[src/rtl/writeback_stage_pkg.sv]
// Shared types for the writeback stage: word/register types, writeback
// source and load size encodings, and the MEM/WB latch record.
package writeback_stage_pkg;

    typedef logic [31:0] word_t;
    typedef logic [4:0]  regbits_t;

    typedef enum logic [1:0] {
        WB_ALU  = 2'd0,
        WB_LOAD = 2'd1,
        WB_PC4  = 2'd2,
        WB_LUI  = 2'd3
    } wbsrc_t;

    typedef enum logic [1:0] {
        LS_WORD = 2'd0,
        LS_HALF = 2'd1,
        LS_BYTE = 2'd2
    } lsize_t;

    // Contents of the MEM/WB pipeline latch. An all-zero value is a bubble.
    typedef struct packed {
        logic        valid;
        logic        regwen;
        regbits_t    wsel;
        wbsrc_t      wbsrc;
        lsize_t      lsize;
        logic        lsigned;
        word_t       alu_out;
        word_t       dload;
        word_t       pc4;
        logic [15:0] imm16;
        logic        halt;
    } wb_latch_t;

endpackage

[src/rtl/writeback_stage_if.sv]
// MEM-stage inputs and register-file / forwarding / status outputs of the
// writeback stage. The slave side is the writeback stage itself.
interface writeback_stage_if #(
    parameter int unsigned CNT_W = 32
) ();
    import writeback_stage_pkg::*;

    logic             wb_en;
    logic             wb_flush;
    logic             mem_valid;
    logic             mem_regwen;
    regbits_t         mem_wsel;
    wbsrc_t           mem_wbsrc;
    lsize_t           mem_lsize;
    logic             mem_lsigned;
    word_t            mem_alu_out;
    word_t            mem_dload;
    word_t            mem_pc4;
    logic [15:0]      mem_imm16;
    logic             mem_halt;

    logic             rf_WEN;
    regbits_t         rf_wsel;
    word_t            rf_wdat;
    logic             fwd_wen;
    regbits_t         fwd_wsel;
    word_t            fwd_wdat;
    logic             halt;
    logic [CNT_W-1:0] retired;

    modport master (
        output wb_en, wb_flush, mem_valid, mem_regwen, mem_wsel, mem_wbsrc,
               mem_lsize, mem_lsigned, mem_alu_out, mem_dload, mem_pc4,
               mem_imm16, mem_halt,
        input  rf_WEN, rf_wsel, rf_wdat, fwd_wen, fwd_wsel, fwd_wdat,
               halt, retired
    );

    modport slave (
        input  wb_en, wb_flush, mem_valid, mem_regwen, mem_wsel, mem_wbsrc,
               mem_lsize, mem_lsigned, mem_alu_out, mem_dload, mem_pc4,
               mem_imm16, mem_halt,
        output rf_WEN, rf_wsel, rf_wdat, fwd_wen, fwd_wsel, fwd_wdat,
               halt, retired
    );

endinterface

[src/rtl/writeback_stage_load_formatter.sv]
// Combinational load data formatter: selects the addressed byte/halfword
// of the raw memory word and zero- or sign-extends it to a full word.
module load_formatter
    import writeback_stage_pkg::*;
(
    input  word_t      dload_i,
    input  logic [1:0] offset_i,
    input  lsize_t     lsize_i,
    input  logic       lsigned_i,
    output word_t      data_o
);

    logic [15:0] half_v;
    logic [7:0]  byte_v;

    // Lane selection and extension by access size.
    always_comb begin
        half_v = offset_i[1] ? dload_i[31:16] : dload_i[15:0];
        case (offset_i)
            2'd0:    byte_v = dload_i[7:0];
            2'd1:    byte_v = dload_i[15:8];
            2'd2:    byte_v = dload_i[23:16];
            default: byte_v = dload_i[31:24];
        endcase
        case (lsize_i)
            LS_HALF: data_o = {{16{lsigned_i & half_v[15]}}, half_v};
            LS_BYTE: data_o = {{24{lsigned_i & byte_v[7]}}, byte_v};
            default: data_o = dload_i;
        endcase
    end

endmodule

[src/rtl/writeback_stage.sv]
// MEM/WB latch with writeback source selection, register-file write port,
// forwarding tap, sticky halt flag and retired-instruction counter.
module writeback_stage
    import writeback_stage_pkg::*;
#(
    parameter int unsigned CNT_W = 32
) (
    input logic              CLK,
    input logic              nRST,
    writeback_stage_if.slave bus
);

    wb_latch_t        latch_q, latch_d;
    logic             counted_q, counted_d;
    logic             halt_q, halt_d;
    logic [CNT_W-1:0] retired_q, retired_d;

    word_t            load_data;
    word_t            wdat;
    logic             wen;

    load_formatter u_load_formatter (
        .dload_i   (latch_q.dload),
        .offset_i  (latch_q.alu_out[1:0]),
        .lsize_i   (latch_q.lsize),
        .lsigned_i (latch_q.lsigned),
        .data_o    (load_data)
    );

    // Next-state for latch, counted flag, halt flag and retired counter.
    // An instruction is counted once on its first cycle in WB; the counted
    // flag stops stalled repeats from being counted again.
    always_comb begin
        latch_d   = latch_q;
        counted_d = counted_q | (latch_q.valid & ~halt_q);
        halt_d    = halt_q | (latch_q.valid & latch_q.halt);
        retired_d = retired_q;
        if (latch_q.valid && !halt_q && !counted_q) begin
            retired_d = retired_q + CNT_W'(1);
        end
        if (halt_q) begin
            latch_d = latch_q;
        end else if (bus.wb_flush) begin
            latch_d   = '0;
            counted_d = 1'b0;
        end else if (bus.wb_en) begin
            latch_d.valid   = bus.mem_valid;
            latch_d.regwen  = bus.mem_regwen;
            latch_d.wsel    = bus.mem_wsel;
            latch_d.wbsrc   = bus.mem_wbsrc;
            latch_d.lsize   = bus.mem_lsize;
            latch_d.lsigned = bus.mem_lsigned;
            latch_d.alu_out = bus.mem_alu_out;
            latch_d.dload   = bus.mem_dload;
            latch_d.pc4     = bus.mem_pc4;
            latch_d.imm16   = bus.mem_imm16;
            latch_d.halt    = bus.mem_halt;
            counted_d       = 1'b0;
        end
    end

    // State registers, asynchronously cleared by nRST.
    always_ff @(posedge CLK or negedge nRST) begin
        if (!nRST) begin
            latch_q   <= '0;
            counted_q <= 1'b0;
            halt_q    <= 1'b0;
            retired_q <= '0;
        end else begin
            latch_q   <= latch_d;
            counted_q <= counted_d;
            halt_q    <= halt_d;
            retired_q <= retired_d;
        end
    end

    // Writeback data select and write enable; HALT and $0 never write.
    always_comb begin
        case (latch_q.wbsrc)
            WB_LOAD: wdat = load_data;
            WB_PC4:  wdat = latch_q.pc4;
            WB_LUI:  wdat = {latch_q.imm16, 16'h0000};
            default: wdat = latch_q.alu_out;
        endcase
        wen = latch_q.valid & latch_q.regwen & (latch_q.wsel != '0)
              & ~halt_q & ~latch_q.halt;
    end

    assign bus.rf_WEN   = wen;
    assign bus.rf_wsel  = latch_q.wsel;
    assign bus.rf_wdat  = wdat;
    assign bus.fwd_wen  = wen;
    assign bus.fwd_wsel = latch_q.wsel;
    assign bus.fwd_wdat = wdat;
    assign bus.halt     = halt_q;
    assign bus.retired  = retired_q;

endmodule

[src/flat_wrapper.sv]
// flat-port wrapper written by rule: the top's interface ports become plain ports
module writeback_stage_flat import writeback_stage_pkg::*;
#(
    parameter int unsigned CNT_W = 32
)
  (CLK, nRST, bus_wb_en, bus_wb_flush, bus_mem_valid, bus_mem_regwen, bus_mem_wsel, bus_mem_wbsrc, bus_mem_lsize, bus_mem_lsigned, bus_mem_alu_out, bus_mem_dload, bus_mem_pc4, bus_mem_imm16, bus_mem_halt, bus_rf_WEN, bus_rf_wsel, bus_rf_wdat, bus_fwd_wen, bus_fwd_wsel, bus_fwd_wdat, bus_halt, bus_retired);
  writeback_stage_if #(.CNT_W(CNT_W)) bus_i ();
  input logic CLK;
  input logic nRST;
  input wire logic [$bits(bus_i.wb_en)-1:0] bus_wb_en;
  input wire logic [$bits(bus_i.wb_flush)-1:0] bus_wb_flush;
  input wire logic [$bits(bus_i.mem_valid)-1:0] bus_mem_valid;
  input wire logic [$bits(bus_i.mem_regwen)-1:0] bus_mem_regwen;
  input wire logic [$bits(bus_i.mem_wsel)-1:0] bus_mem_wsel;
  input wire logic [$bits(bus_i.mem_wbsrc)-1:0] bus_mem_wbsrc;
  input wire logic [$bits(bus_i.mem_lsize)-1:0] bus_mem_lsize;
  input wire logic [$bits(bus_i.mem_lsigned)-1:0] bus_mem_lsigned;
  input wire logic [$bits(bus_i.mem_alu_out)-1:0] bus_mem_alu_out;
  input wire logic [$bits(bus_i.mem_dload)-1:0] bus_mem_dload;
  input wire logic [$bits(bus_i.mem_pc4)-1:0] bus_mem_pc4;
  input wire logic [$bits(bus_i.mem_imm16)-1:0] bus_mem_imm16;
  input wire logic [$bits(bus_i.mem_halt)-1:0] bus_mem_halt;
  output wire logic [$bits(bus_i.rf_WEN)-1:0] bus_rf_WEN;
  output wire logic [$bits(bus_i.rf_wsel)-1:0] bus_rf_wsel;
  output wire logic [$bits(bus_i.rf_wdat)-1:0] bus_rf_wdat;
  output wire logic [$bits(bus_i.fwd_wen)-1:0] bus_fwd_wen;
  output wire logic [$bits(bus_i.fwd_wsel)-1:0] bus_fwd_wsel;
  output wire logic [$bits(bus_i.fwd_wdat)-1:0] bus_fwd_wdat;
  output wire logic [$bits(bus_i.halt)-1:0] bus_halt;
  output wire logic [$bits(bus_i.retired)-1:0] bus_retired;
  assign bus_i.wb_en = bus_wb_en;
  assign bus_i.wb_flush = bus_wb_flush;
  assign bus_i.mem_valid = bus_mem_valid;
  assign bus_i.mem_regwen = bus_mem_regwen;
  assign bus_i.mem_wsel = bus_mem_wsel;
  assign bus_i.mem_wbsrc = bus_mem_wbsrc;
  assign bus_i.mem_lsize = bus_mem_lsize;
  assign bus_i.mem_lsigned = bus_mem_lsigned;
  assign bus_i.mem_alu_out = bus_mem_alu_out;
  assign bus_i.mem_dload = bus_mem_dload;
  assign bus_i.mem_pc4 = bus_mem_pc4;
  assign bus_i.mem_imm16 = bus_mem_imm16;
  assign bus_i.mem_halt = bus_mem_halt;
  assign bus_rf_WEN = bus_i.rf_WEN;
  assign bus_rf_wsel = bus_i.rf_wsel;
  assign bus_rf_wdat = bus_i.rf_wdat;
  assign bus_fwd_wen = bus_i.fwd_wen;
  assign bus_fwd_wsel = bus_i.fwd_wsel;
  assign bus_fwd_wdat = bus_i.fwd_wdat;
  assign bus_halt = bus_i.halt;
  assign bus_retired = bus_i.retired;
  writeback_stage #(.CNT_W(CNT_W)) u_core (.CLK(CLK), .nRST(nRST), .bus(bus_i));
endmodule
[config.mk]
export PLATFORM = ihp-sg13g2
export DESIGN_NAME = writeback_stage_flat
export DESIGN_NICKNAME = d
export VERILOG_FILES = /design/src/rtl/writeback_stage_pkg.sv /design/src/rtl/writeback_stage_if.sv /design/src/rtl/writeback_stage_load_formatter.sv /design/src/rtl/writeback_stage.sv /design/src/flat_wrapper.sv
export SDC_FILE = /design/constraint.sdc
export NUM_CORES = 1
export LEC_CHECK = 0
export BUFFER_PORTS_ARGS = -buffer_cell sg13g2_buf_2
export CAP_MARGIN = 20
export CORE_MARGIN = 22
export CORE_UTILIZATION = 54
export DETAILED_ROUTE_END_ITERATION = 10
export PLACE_DENSITY = 0.86
export SLEW_MARGIN = 40
export SYNTH_ARGS = -nofsm -noshare
export SYNTH_HDL_FRONTEND = slang
export SYNTH_HIERARCHICAL = 1
export SYNTH_SLANG_ARGS = --single-unit
[constraint.sdc]
create_clock -name CLK -period 2.05 [get_ports CLK]
set_clock_uncertainty 0.2 [all_clocks]
set_input_delay 0.41 -clock CLK [delete_from_list [all_inputs] [get_ports CLK]]
set_output_delay 0.41 -clock CLK [all_outputs]
set_load 0.01 [all_outputs]
==> run summary, run 1 <==
Dpl hpwl: 29.3 mm
Status: finished with violations
R2R Path Start: u_core/bus.halt$_DFF_PN0_
Gpl congestion: 0.625
Cell repeated most along the worst path: buf_2
DR iter-0 viols: 562
Worst Tran Pin Value: 375 ps
Largest family of logic cells by synthesized area: simple AND/OR/NAND/NOR gates
Clock sinks: 159
GRT Util Overall: 0.112
Ranking of synthesized cells by area: dfrbpq_1 51%, nand2_1 9.9%, o21ai_1 9.5%
Register area share after synthesis: 0.511
Post-DP Area: 17500 um^2
Yosys top cell by area: dfrbpq_1
Yosys warnings: 5
Hold slack final: 20.3 ps
TritonCTS clock tree: done
Post-synthesis mux area share: 0.0424
Hold Path Origin: bus_mem_alu_out[22]
Fillers: 1205
Min Tclk post-route: 2210 ps
Initial antenna violation count: 0
Combinational share of power: 0.309
Max-fanout violation count: 1
Multi-input logic area: 6570 um^2
Endpoints failing hold: 0
Final WL: 38.9 mm
Clock-pin transition on the worst setup and hold timing paths: 30 ps
Fraction of synthesized cell area in xor and xnor cells: 0.0305
Cell Area, Synth: 15200 um^2
Critical path capture point type: output port
Horiz. Die Dim: 212 um
Antenna Cells: 0
Setup crit start kind: flop
Final period util: 1.08
Pint: 0.0101 W
Relative slew slack: 0.850
Share of cells above drive strength 1: 0.262
Slew Limit Fails: 0
Area delta synth->final: 31.1%
Sw Ratio: 0.282
Fmax achieved: 452 MHz
Final setup viols: 64
P_leak: 669 nW
Worst Setup SP: u_core/latch_q[82]$_DFFE_PN0P_
Initial DRT Pass Iterations: 5
Final TNS setup: -6000 ps
Die Ht: 212 um
Worst path arrival time: 1600 ps
Gr ovfl total: 0
Power Dens Cells: 705 nW/um^2
Largest net degree at the start of global routing: 17
RSZ-0062 raised after global routing: true
Family with the most delay on the worst path: multiplexers
Nets: 1448
Max Fanout on Critical Path: 7
Peak supply drop: 0.0174 V
DR DRC count: 0
I/O pins: 238
Sw Pwr: 0.00397 W
Setup ws final: -163 ps
Failing checks: max-fanout violations, negative setup slack
Metal4 WL post-DR: 1.97 mm
Worst path max stage delay: 240 ps
Hold Crit Class: in2reg
Detail Route Antenna Nets: 0
DRT Metal2 WL: 20.6 mm
First-pass GRT wire length: 57.4 mm
Crit-path slowest cell: mux4_1
Placeable core area: 27900 um^2
Clk Latency, worst-skew pair: 370 ps
Initial Utilization: 0.547
# port buffers: 237
Complex-gate fraction of the synthesized area: 0.128
Root Buffer: buf_8
Seq pwr share: 0.453
# Max-Cap Violations: 0
Die area: 44900 um^2
Critical path class: reg2out
Clock network fraction of design power: 0.237
Gate count of the mapped netlist: 955
CTS Buf Count: 49
CTS H-tree lvls: 5
CP required: 1440 ps
Vias in the first global route: 7958
Library cells used by synthesis: 32
Avg WL per Cell: 29.6 um
Clock Path Buffers: 3
Site Rows: 44
Post-synthesis simple-gate area fraction: 0.224
Avg Cell Area, Syn: 16.0 um^2
Buf+Inv Stages, Crit Path: 3
Vias per inst: 6.10
Post-synth top area share: 0.511
Via count: 8039
Wire length on Metal3: 16.3 mm
Post-synthesis net count: 1084
Synthesis-stage register bit count: 159
Design area: 20000 um^2
Well Taps: 0
Worst path cell trace: mux2_1 -> and3_1 -> o21ai_1 -> buf_2 -> buf_8 -> nand2_2 -> mux4_1 -> buf_2
Register area: 7790 um^2
-- logic make-up (layout without fill, tap and decap cells) --
logic type | Yosys count | count (layout)
AO/OA/AOI/OAI | 211 | 211
AND/OR/NAND/NOR | 408 | 408
flip-flops | 159 | 159
multiplexers | 18 | 18
buffers and inverters | 127 | 490
XOR/XNOR | 32 | 32
-- layout make-up --
cell class,instances,area share
Multi-Input combinational cell,669,0.329
Clock buffer,49,0.0753
Inverter,14,0.00381
Clock inverter,1,0.000272
Sequential cell,159,0.390
Timing Repair Buffer,426,0.202
-- metal layers --
metal | global-route usage | part of all wire | vias up
Metal5 | 0 | 0.0013 | -
Metal4 | 0.00397 | 0.051 | 5
Metal3 | 0.168 | 0.42 | 318
Metal2 | 0.292 | 0.53 | 3710
Metal1 | - | - | 4006
-- worst register-to-register path, stage delays in order (launching register included) --
cell and delay (ps):
dfrbpq_1 190, nand2b_1 160, nor4_2 340, nand4_1 370
nor2_1 130, xor2_1 140
-- sequential cells by signal, indices dropped and copies added, names as in the netlist --
register             flops
u_core/bus.fwd_wsel      5
u_core/bus.halt          1
u_core/bus.retired      32
u_core/counted_q         1
u_core/latch_q         120
-- power by group through the flow --
stage / combinational (W) / clock [W] / sequential, W
6_report: 0.00436 / 0.00335 / 0.00638
2_1_floorplan: 0.00258 / 0 / 0.00618
4_1_cts: 0.00429 / 0.00334 / 0.00637
5_1_grt: 0.00471 / 0.00350 / 0.00647
3_3_place_gp: 0.00383 / 0 / 0.00636
3_5_place_dp: 0.00395 / 0 / 0.00639
-- layout by cell type (no fill, tap or decap), types with 15 or more instances in the layout --
| master | netlist | layout |
|---|---|---|
| buf_2 | 7 | 248 |
| mux4_1 | 16 | 16 |
| a22oi_1 | 17 | 17 |
| dlygate4sd3_1 | 0 | 34 |
| a21oi_1 | 32 | 30 |
| xnor2_1 | 24 | 24 |
| buf_8 | 3 | 43 |
| nand2b_1 | 130 | 130 |
| buf_1 | 101 | 132 |
| inv_1 | 14 | 15 |
| o21ai_1 | 160 | 160 |
| nor2b_1 | 20 | 17 |
| dfrbpq_1 | 159 | 156 |
| nand2_2 | 0 | 19 |
| nand2_1 | 208 | 189 |
| buf_16 | 0 | 16 |
-- synth_stat cells, drive strengths merged --
library cell  number
a21o               1
nand2            208
mux4              16
nand2b           130
xor2               8
or2                1
buf              113
inv               14
nor4               4
nand3b             1
a21oi             33
xnor2             24
and2               4
nor2              11
a22oi             17
nor3               3
nand4             11
or3                2
nand3              7
dfrbpq           159
mux2               2
nor2b             20
and4               2
and3               4
o21ai            160
-- worst paths after layout --
path / end / cells after the start / slack, ps
setup / recovery: bus_fwd_wdat[17] / 8 / -160
hold / removal: u_core/latch_q[103]$_DFFE_PN0P_ / 3 / 20
setup reg to reg: u_core/bus.retired[12]$_DFFE_PN0P_ / 5 / 380
hold reg to reg: u_core/latch_q[34]$_DFFE_PN0P_ / 2 / 80
max in group asynchronous: u_core/bus.retired[31]$_DFFE_PN0P_ / 3 / 980
min in group asynchronous: u_core/latch_q[73]$_DFFE_PN0P_ / 2 / 230
-- metrics by stage --
| step | setup slack (ps) | total power [W] | cells | util |
|---|---|---|---|---|
| 5_1_grt | -226 | 0.0147 | 1318 | 0.717 |
| 3_3_place_gp | 170 | 0.0102 | 1210 | 0.627 |
| 3_5_place_dp | 95.9 | 0.0103 | 1210 | 0.627 |
| 2_1_floorplan | 273 | 0.00876 | 955 | - |
| 6_report | -163 | 0.0141 | 1318 | 0.717 |
| 4_1_cts | -124 | 0.0140 | 1308 | 0.713 |
-- timing repair --
item | CTS | global route
pin swaps | 16 | 3
setup buffers | 25 | 6
gates cloned | 0 | 0
endpoints found under the setup margin | 64 | 64
hold buffers | 28 | 6
resized for setup | 61 | 5
hold endpoints to repair | 28 | 6
No activity file was read; power rests on OpenSTA's default activity.
==> run 2, diff against run 1 <==
Settings changed: CTS_CLUSTER_SIZE set to 5, SYNTH_HIERARCHICAL 1 to not set.
==> run summary, run 2 <==
Fillers: 1176 (was 1205)
Post-synthesis net count: 1050 (was 1084)
Clock sinks: 159 (unchanged)
CTS Buf Count: 49 (unchanged)
Initial Utilization: 0.555 (was 0.547)
Setup ws final: -145 ps (was -163 ps)
Final WL: 37.9 mm (was 38.9 mm)
Crit-path slowest cell: mux4_1 (unchanged)
Synthesis-stage register bit count: 159 (unchanged)
Via count: 7726 (was 8039)
Largest net degree at the start of global routing: 17 (unchanged)
Placed insts: 1176 (was 1210)
Placeable core area: 27100 um^2 (was 27900 um^2)
Yosys top cell by area: dfrbpq_1 (unchanged)
Final setup viols: 48 (was 64)
FF-to-FF End: u_core.bus.retired[31]$_DFFE_PN0P_ (was u_core/bus.retired[12]$_DFFE_PN0P_)
Fraction of synthesized cell area in xor and xnor cells: 0.0309 (was 0.0305)
Gr ovfl total: 0 (unchanged)
Max-fanout violation count: 1 (unchanged)
Setup crit start kind: flop (unchanged)
Avg Cell Area, Syn: 16.3 um^2 (was 16.0 um^2)
Avg WL per Cell: 30.0 um (was 29.6 um)
Complex-gate fraction of the synthesized area: 0.119 (was 0.128)
P_leak: 635 nW (was 669 nW)
Initial DRT Pass Iterations: 4 (was 5)
Register area share after synthesis: 0.518 (was 0.511)
DR DRC count: 0 (unchanged)
R2R Path Start: u_core.bus.retired[0]$_DFFE_PN0P_ (was u_core/bus.halt$_DFF_PN0_)
Hold slack final: 18.0 ps (was 20.3 ps)
Cell Count, Final, Fillers Out: 1263 (was 1318)
Register with the most flip-flops: u_core.latch_q (was u_core/latch_q)
Commonest cells post-synth: 197 x nand2_1, 162 x o21ai_1, 159 x dfrbpq_1, 126 x nand2b_1, 106 x buf_1 (was 208 x nand2_1, 160 x o21ai_1, 159 x dfrbpq_1, 130 x nand2b_1, 101 x buf_1)
Post-synthesis simple-gate area fraction: 0.208 (was 0.224)
Failing checks: max-fanout violations, negative setup slack (unchanged)
Ranking of synthesized cells by area: dfrbpq_1 52%, o21ai_1 9.8%, nand2_1 9.5% (was dfrbpq_1 51%, nand2_1 9.9%, o21ai_1 9.5%)
# port buffers: 237 (unchanged)
Detail Route Antenna Nets: 0 (unchanged)
Worst path cell trace: mux4_1 -> a22oi_1 -> nand2b_2 -> buf_8 -> buf_8 -> nand2_1 -> mux4_1 -> buf_2 (was mux2_1 -> and3_1 -> o21ai_1 -> buf_2 -> buf_8 -> nand2_2 -> mux4_1 -> buf_2)
Worst Tran Pin Value: 345 ps (was 375 ps)
Hold path cells: 3 (unchanged)
Predominant post-synthesis flop cell: dfrbpq_1 (unchanged)
GRT Util Overall: 0.109 (was 0.112)
Vias per inst: 6.12 (was 6.10)
Dpl hpwl: 29.4 mm (was 29.3 mm)
Critical path capture point type: output port (unchanged)
Commonest non-fill, non-tap cells in the layout: 254 x buf_2, 183 x nand2_1, 162 x o21ai_1 (was 248 x buf_2, 189 x nand2_1, 160 x o21ai_1)
# Max-Cap Violations: 0 (unchanged)
Relative slew slack: 0.863 (was 0.850)
Die Ht: 211 um (was 212 um)
Yosys warnings: 1 (was 5)
Largest family of logic cells by synthesized area: simple AND/OR/NAND/NOR gates (unchanged)
Post-DP Area: 17400 um^2 (was 17500 um^2)
First-pass GRT wire length: 55.2 mm (was 57.4 mm)
Finished Core Util: 0.726 (was 0.717)
Root Buffer: buf_8 (unchanged)
Power Dens Cells: 718 nW/um^2 (was 705 nW/um^2)
Count leader, synth: nand2_1 (unchanged)
Share of cells above drive strength 1: 0.279 (was 0.262)
DR iter-0 viols: 586 (was 562)
Commonest non-fill, non-tap cell in the layout: buf_2 (unchanged)
Min Tclk post-route: 2200 ps (was 2210 ps)
Hold Crit Endpoint: u_core.latch_q[23]$_DFFE_PN0P_ (was u_core/latch_q[103]$_DFFE_PN0P_)
Clock Path Buffers: 3 (unchanged)
R2r worst-path depth: 5 (unchanged)
Antenna Cells: 0 (unchanged)
Cell Area, Synth: 15000 um^2 (was 15200 um^2)
Gpl congestion: 0.583 (was 0.625)
Post-synth top area share: 0.518 (was 0.511)
Area delta synth->final: 30.6% (was 31.1%)
RSZ-0062 raised after global routing: true (unchanged)
Final period util: 1.07 (was 1.08)
Worst path arrival time: 1590 ps (was 1600 ps)
Design area: 19600 um^2 (was 20000 um^2)
CP required: 1440 ps (about the same)
Hold Crit Class: in2reg (unchanged)
Worst path max stage delay: 250 ps (was 240 ps)
Slew Limit Fails: 0 (unchanged)
Library cells used by synthesis: 28 (was 32)
Well Taps: 0 (unchanged)
Horiz. Die Dim: 211 um (was 212 um)
Max reg flops: 120 (unchanged)
Peak supply drop: 0.0191 V (was 0.0174 V)
Final Total Pwr: 0.0141 W (about the same)
Gate count of the mapped netlist: 921 (was 955)
Fmax achieved: 455 MHz (was 452 MHz)
Hold Path Origin: bus_mem_pc4[6] (was bus_mem_alu_out[22])
Die area: 44500 um^2 (was 44900 um^2)
Vias in the first global route: 7533 (was 7958)
Post-synthesis mux area share: 0.0636 (was 0.0424)
Status: finished with violations (unchanged)
R2r setup slk: 340 ps (was 380 ps)
Nets: 1393 (was 1448)
CTS H-tree lvls: 5 (unchanged)
Initial antenna violation count: 0 (unchanged)
Site Rows: 43 (was 44)
I/O pins: 238 (unchanged)
TritonCTS clock tree: done (unchanged)
Clock-pin transition on the worst setup and hold timing paths: 20 ps (was 30 ps)
Max Fanout on Critical Path: 7 (unchanged)
Critical path class: reg2out (unchanged)
Endpoints failing hold: 0 (unchanged)
Clk Latency, worst-skew pair: 360 ps (was 370 ps)
-- run 2: repair_timing --
| item | in CTS | in global routing |
|---|---|---|
| pin swaps | 5 | 10 |
| endpoints found under the setup margin | 64 | 64 |
| hold buffers | 13 | 8 |
| gates resized for setup | 39 | 20 |
| setup buffers | 11 | 5 |
| endpoints found under the hold margin | 13 | 8 |
-- run 2: final cells by class --
class                           instances  area [um^2]  area share
Clock inverter                          1         5.44    0.000277
Sequential cell                       159         7800       0.397
Inverter                               20          109     0.00554
Clock buffer                           49         1500      0.0766
Multi-Input combinational cell        632         6430       0.327
Timing Repair Buffer                  402         3800       0.193
-- run 2: worst max-delay path: cells and delay by family (launching register included) --
| kind | cells | cell delay, ps |
|---|---|---|
| DFF | 1 | 190 |
| AOI/OAI and AO/OA | 1 | 90 |
| and+or+nand+nor | 2 | 170 |
| buffers and inverters | 3 | 280 |
| muxes | 2 | 480 |
-- run 2: how the worst max path moves through the flow --
| stage | startpoint | endpoint | slack (ps) | depth (start not counted) |
|---|---|---|---|---|
| after floorplan | u_core.latch_q[81]$_DFFE_PN0P_ | bus_rf_wdat[22] | 170 | 9 |
| after global placement | u_core.latch_q[81]$_DFFE_PN0P_ | bus_fwd_wdat[21] | 90 | 7 |
| after detailed placement | u_core.latch_q[81]$_DFFE_PN0P_ | bus_fwd_wdat[19] | 40 | 7 |
| after CTS | u_core.latch_q[81]$_DFFE_PN0P_ | bus_rf_wdat[26] | -110 | 8 |
| after global routing | u_core.latch_q[81]$_DFFE_PN0P_ | bus_rf_wdat[18] | -240 | 8 |
| final | u_core.latch_q[81]$_DFFE_PN0P_ | bus_rf_wdat[18] | -150 | 8 |
-- run 2: cells by family (layout without fill, tap and decap cells) --
logic type | Yosys count | after routing
buf+inv | 130 | 472
xor+xnor | 32 | 32
compound gates | 188 | 188
simple gates | 378 | 378
mux | 34 | 34
flops | 159 | 159
-- run 2: stage by stage --
step / worst slack [ps] / setup TNS (ps)
after floorplan: 171 / 0
after global placement: 91.7 / 0
after detailed placement: 43.4 / 0
after CTS: -107 / -3420
after global routing: -243 / -10610
final: -145 / -4340
-- run 2: power breakdown --
group / internal [W] / switching, W
Sequential: 0.00585 / 0.000551
Combinational: 0.00203 / 0.00234
Clock: 0.00231 / 0.00102
-- run 2: layer usage --
metal   wire (um)  track usage  vias to the layer above
Metal1          -            -                     3860
Metal2      20100        0.280                     3571
Metal3      16300        0.168                      290
Metal4       1500      0.00239                        5
Metal5         32            0                        -
==> run 3, diff against run 2 <==
Settings changed: BUFFER_PORTS_ARGS -buffer_cell sg13g2_buf_2 to -buffer_cell sg13g2_buf_1.
==> run summary, run 3 (synthesis gave the netlist of run 2 again) <==
CTS Buf Count: 49 (unchanged)
Largest net degree at the start of global routing: 17 (unchanged)
Fillers: 1164 (was 1176)
Commonest non-fill, non-tap cell in the layout: buf_1 (was buf_2)
First-pass GRT wire length: 55.6 mm (was 55.2 mm)
Vias per inst: 6.13 (was 6.12)
Critical path capture point type: output port (unchanged)
Peak supply drop: 0.0356 V (was 0.0191 V)
Final TNS setup: -2860 ps (was -4340 ps)
Site Rows: 43 (unchanged)
RSZ-0062 raised after global routing: true (unchanged)
Sw Ratio: 0.279 (was 0.278)
Nets: 1400 (was 1393)
Dpl hpwl: 28.8 mm (was 29.4 mm)
Initial DRT Pass Iterations: 5 (was 4)
Worst path cell trace: nor2b_2 -> buf_1 -> buf_1 -> and2_2 -> a221oi_1 -> o21ai_1 -> buf_2 -> buf_2 (was mux4_1 -> a22oi_1 -> nand2b_2 -> buf_8 -> buf_8 -> nand2_1 -> mux4_1 -> buf_2)
Root Buffer: buf_8 (unchanged)
Die area: 44500 um^2 (unchanged)
Antenna Cells: 0 (unchanged)
CTS H-tree lvls: 5 (unchanged)
Clock sinks: 159 (unchanged)
# Max-Cap Violations: 0 (unchanged)
GRT Util Overall: 0.110 (was 0.109)
I/O pins: 238 (unchanged)
Post-DP Area: 16900 um^2 (was 17400 um^2)
Design area: 19400 um^2 (was 19600 um^2)
Combinational share of power: 0.306 (was 0.310)
Fmax achieved: 465 MHz (was 455 MHz)
Worst path max stage delay: 200 ps (was 250 ps)
Setup ws final: -100 ps (was -145 ps)
Die Ht: 211 um (unchanged)
DR DRC count: 0 (unchanged)
Max reg flops: 120 (unchanged)
Seq pwr share: 0.456 (was 0.454)
Gr ovfl total: 0 (unchanged)
Worst Tran Pin Value: 357 ps (was 345 ps)
TritonCTS clock tree: done (unchanged)
Initial Utilization: 0.555 (unchanged)
Slew Limit Fails: 0 (unchanged)
P_leak: 639 nW (was 635 nW)
Max-fanout violation count: 1 (unchanged)
Gpl congestion: 0.591 (was 0.583)
Hold Crit Class: in2reg (unchanged)
Area delta synth->final: 29.3% (was 30.6%)
Critical path class: reg2out (unchanged)
Power Dens Cells: 724 nW/um^2 (was 718 nW/um^2)
Clock network fraction of design power: 0.238 (was 0.236)
Min Tclk post-route: 2150 ps (was 2200 ps)
Failing checks: max-fanout violations, negative setup slack (unchanged)
Relative slew slack: 0.858 (was 0.863)
Initial antenna violation count: 0 (unchanged)
Placeable core area: 27100 um^2 (unchanged)
Horiz. Die Dim: 211 um (unchanged)
Final setup viols: 48 (unchanged)
Endpoints failing hold: 0 (unchanged)
R2R Path Start: u_core.latch_q[124]$_DFFE_PN0P_ (was u_core.bus.retired[0]$_DFFE_PN0P_)
Worst Setup SP: u_core.latch_q[115]$_DFFE_PN0P_ (was u_core.latch_q[81]$_DFFE_PN0P_)
Sw Pwr: 0.00393 W (was 0.00391 W)
Final period util: 1.05 (was 1.07)
Hold Path Origin: bus_mem_imm16[13] (was bus_mem_pc4[6])
Setup crit start kind: flop (unchanged)
Clk Latency, worst-skew pair: 370 ps (was 360 ps)
Well Taps: 0 (unchanged)
Via count: 7780 (was 7726)
Pint: 0.0101 W (was 0.0102 W)
DR iter-0 viols: 512 (was 586)
Commonest non-fill, non-tap cells in the layout: 282 x buf_1, 180 x nand2_1, 162 x o21ai_1 (was 254 x buf_2, 183 x nand2_1, 162 x o21ai_1)
CP required: 1440 ps (about the same)
Worst path arrival time: 1540 ps (was 1590 ps)
Avg WL per Cell: 30.0 um (about the same)
Status: finished with violations (unchanged)
Register with the most flip-flops: u_core.latch_q (unchanged)
Max Fanout on Critical Path: 7 (unchanged)
Clock Path Buffers: 3 (unchanged)
# port buffers: 237 (unchanged)
Crit-path slowest cell: dfrbpq_2 (was mux4_1)
Share of cells above drive strength 1: 0.146 (was 0.279)
Vias in the first global route: 7655 (was 7533)
Clock-pin transition on the worst setup and hold timing paths: 30 ps (was 20 ps)
Final WL: 38.1 mm (was 37.9 mm)
Detail Route Antenna Nets: 0 (unchanged)
-- run 3: cell types whose count changed in the layout (fill, tap and decap cells not counted), sizes merged --
cell / delta
dlygate4sd3: +11
buf: -4
-- run 3: worst paths after layout --
check / slack (ps) / depth (start not counted) / endpoint
min: 20 / 3 / u_core.latch_q[14]$_DFFE_PN0P_
max reg2reg: 360 / 5 / u_core.bus.retired[25]$_DFFE_PN0P_
min in group asynchronous: 290 / 2 / u_core.latch_q[25]$_DFFE_PN0P_
max in group asynchronous: 900 / 4 / u_core.latch_q[104]$_DFFE_PN0P_
min reg2reg: 80 / 1 / u_core.bus.retired[31]$_DFFE_PN0P_
max: -100 / 8 / bus_fwd_wdat[0]
-- run 3: metal layers --
layer / part of all wire / global-route usage / wire, um
Metal2: 0.52 / 0.278 / 19700
Metal3: 0.44 / 0.172 / 16600
Metal4: 0.044 / 0.00109 / 1670
Metal5: 0.00018 / 0 / 7
-- run 3: metrics by stage --
stage               std cells   util  setup WS (ps)  total power, W  hold WS (ps)
floorplan                 921      -            171         0.00878          61.8
global placement         1173  0.625            139          0.0100          70.2
detailed placement       1173  0.625           65.9          0.0101          70.6
CTS                      1253  0.704           -117          0.0137        0.0968
global route             1270  0.718           -184          0.0147         -5.95
finish                   1270  0.718           -100          0.0141          16.2
-- run 3: worst max-delay path: cells and delay by family (launching register included) --
family	cells	cell delay [ps]
compound gates	2	220
buf+inv	4	420
flops	1	200
simple gates	2	320
-- run 3: layout make-up --
type	instances	area (um^2)	area share
sequential	159	7800	0.401
inverter	20	109	0.00560
timing repair buffer	409	3580	0.184
clock buffer	49	1500	0.0773
multi-input combinational	632	6450	0.331
clock inverter	1	5.44	0.000280
-- run 3: timing repair --
action                     CTS  global route
setup endpoints to repair   64            64
hold buffers                24             8
hold endpoints to repair    24             8
resized for setup           74            55
pin swaps                    7            17
setup buffers                6             9
-- run 3: power groups by stage --
stage / combinational [W] / sequential, W / clock (W)
2_1_floorplan: 0.00261 / 0.00617 / 0
3_3_place_gp: 0.00364 / 0.00637 / 0
3_5_place_dp: 0.00371 / 0.00641 / 0
4_1_cts: 0.00399 / 0.00638 / 0.00335
5_1_grt: 0.00468 / 0.00650 / 0.00350
6_report: 0.00431 / 0.00641 / 0.00335
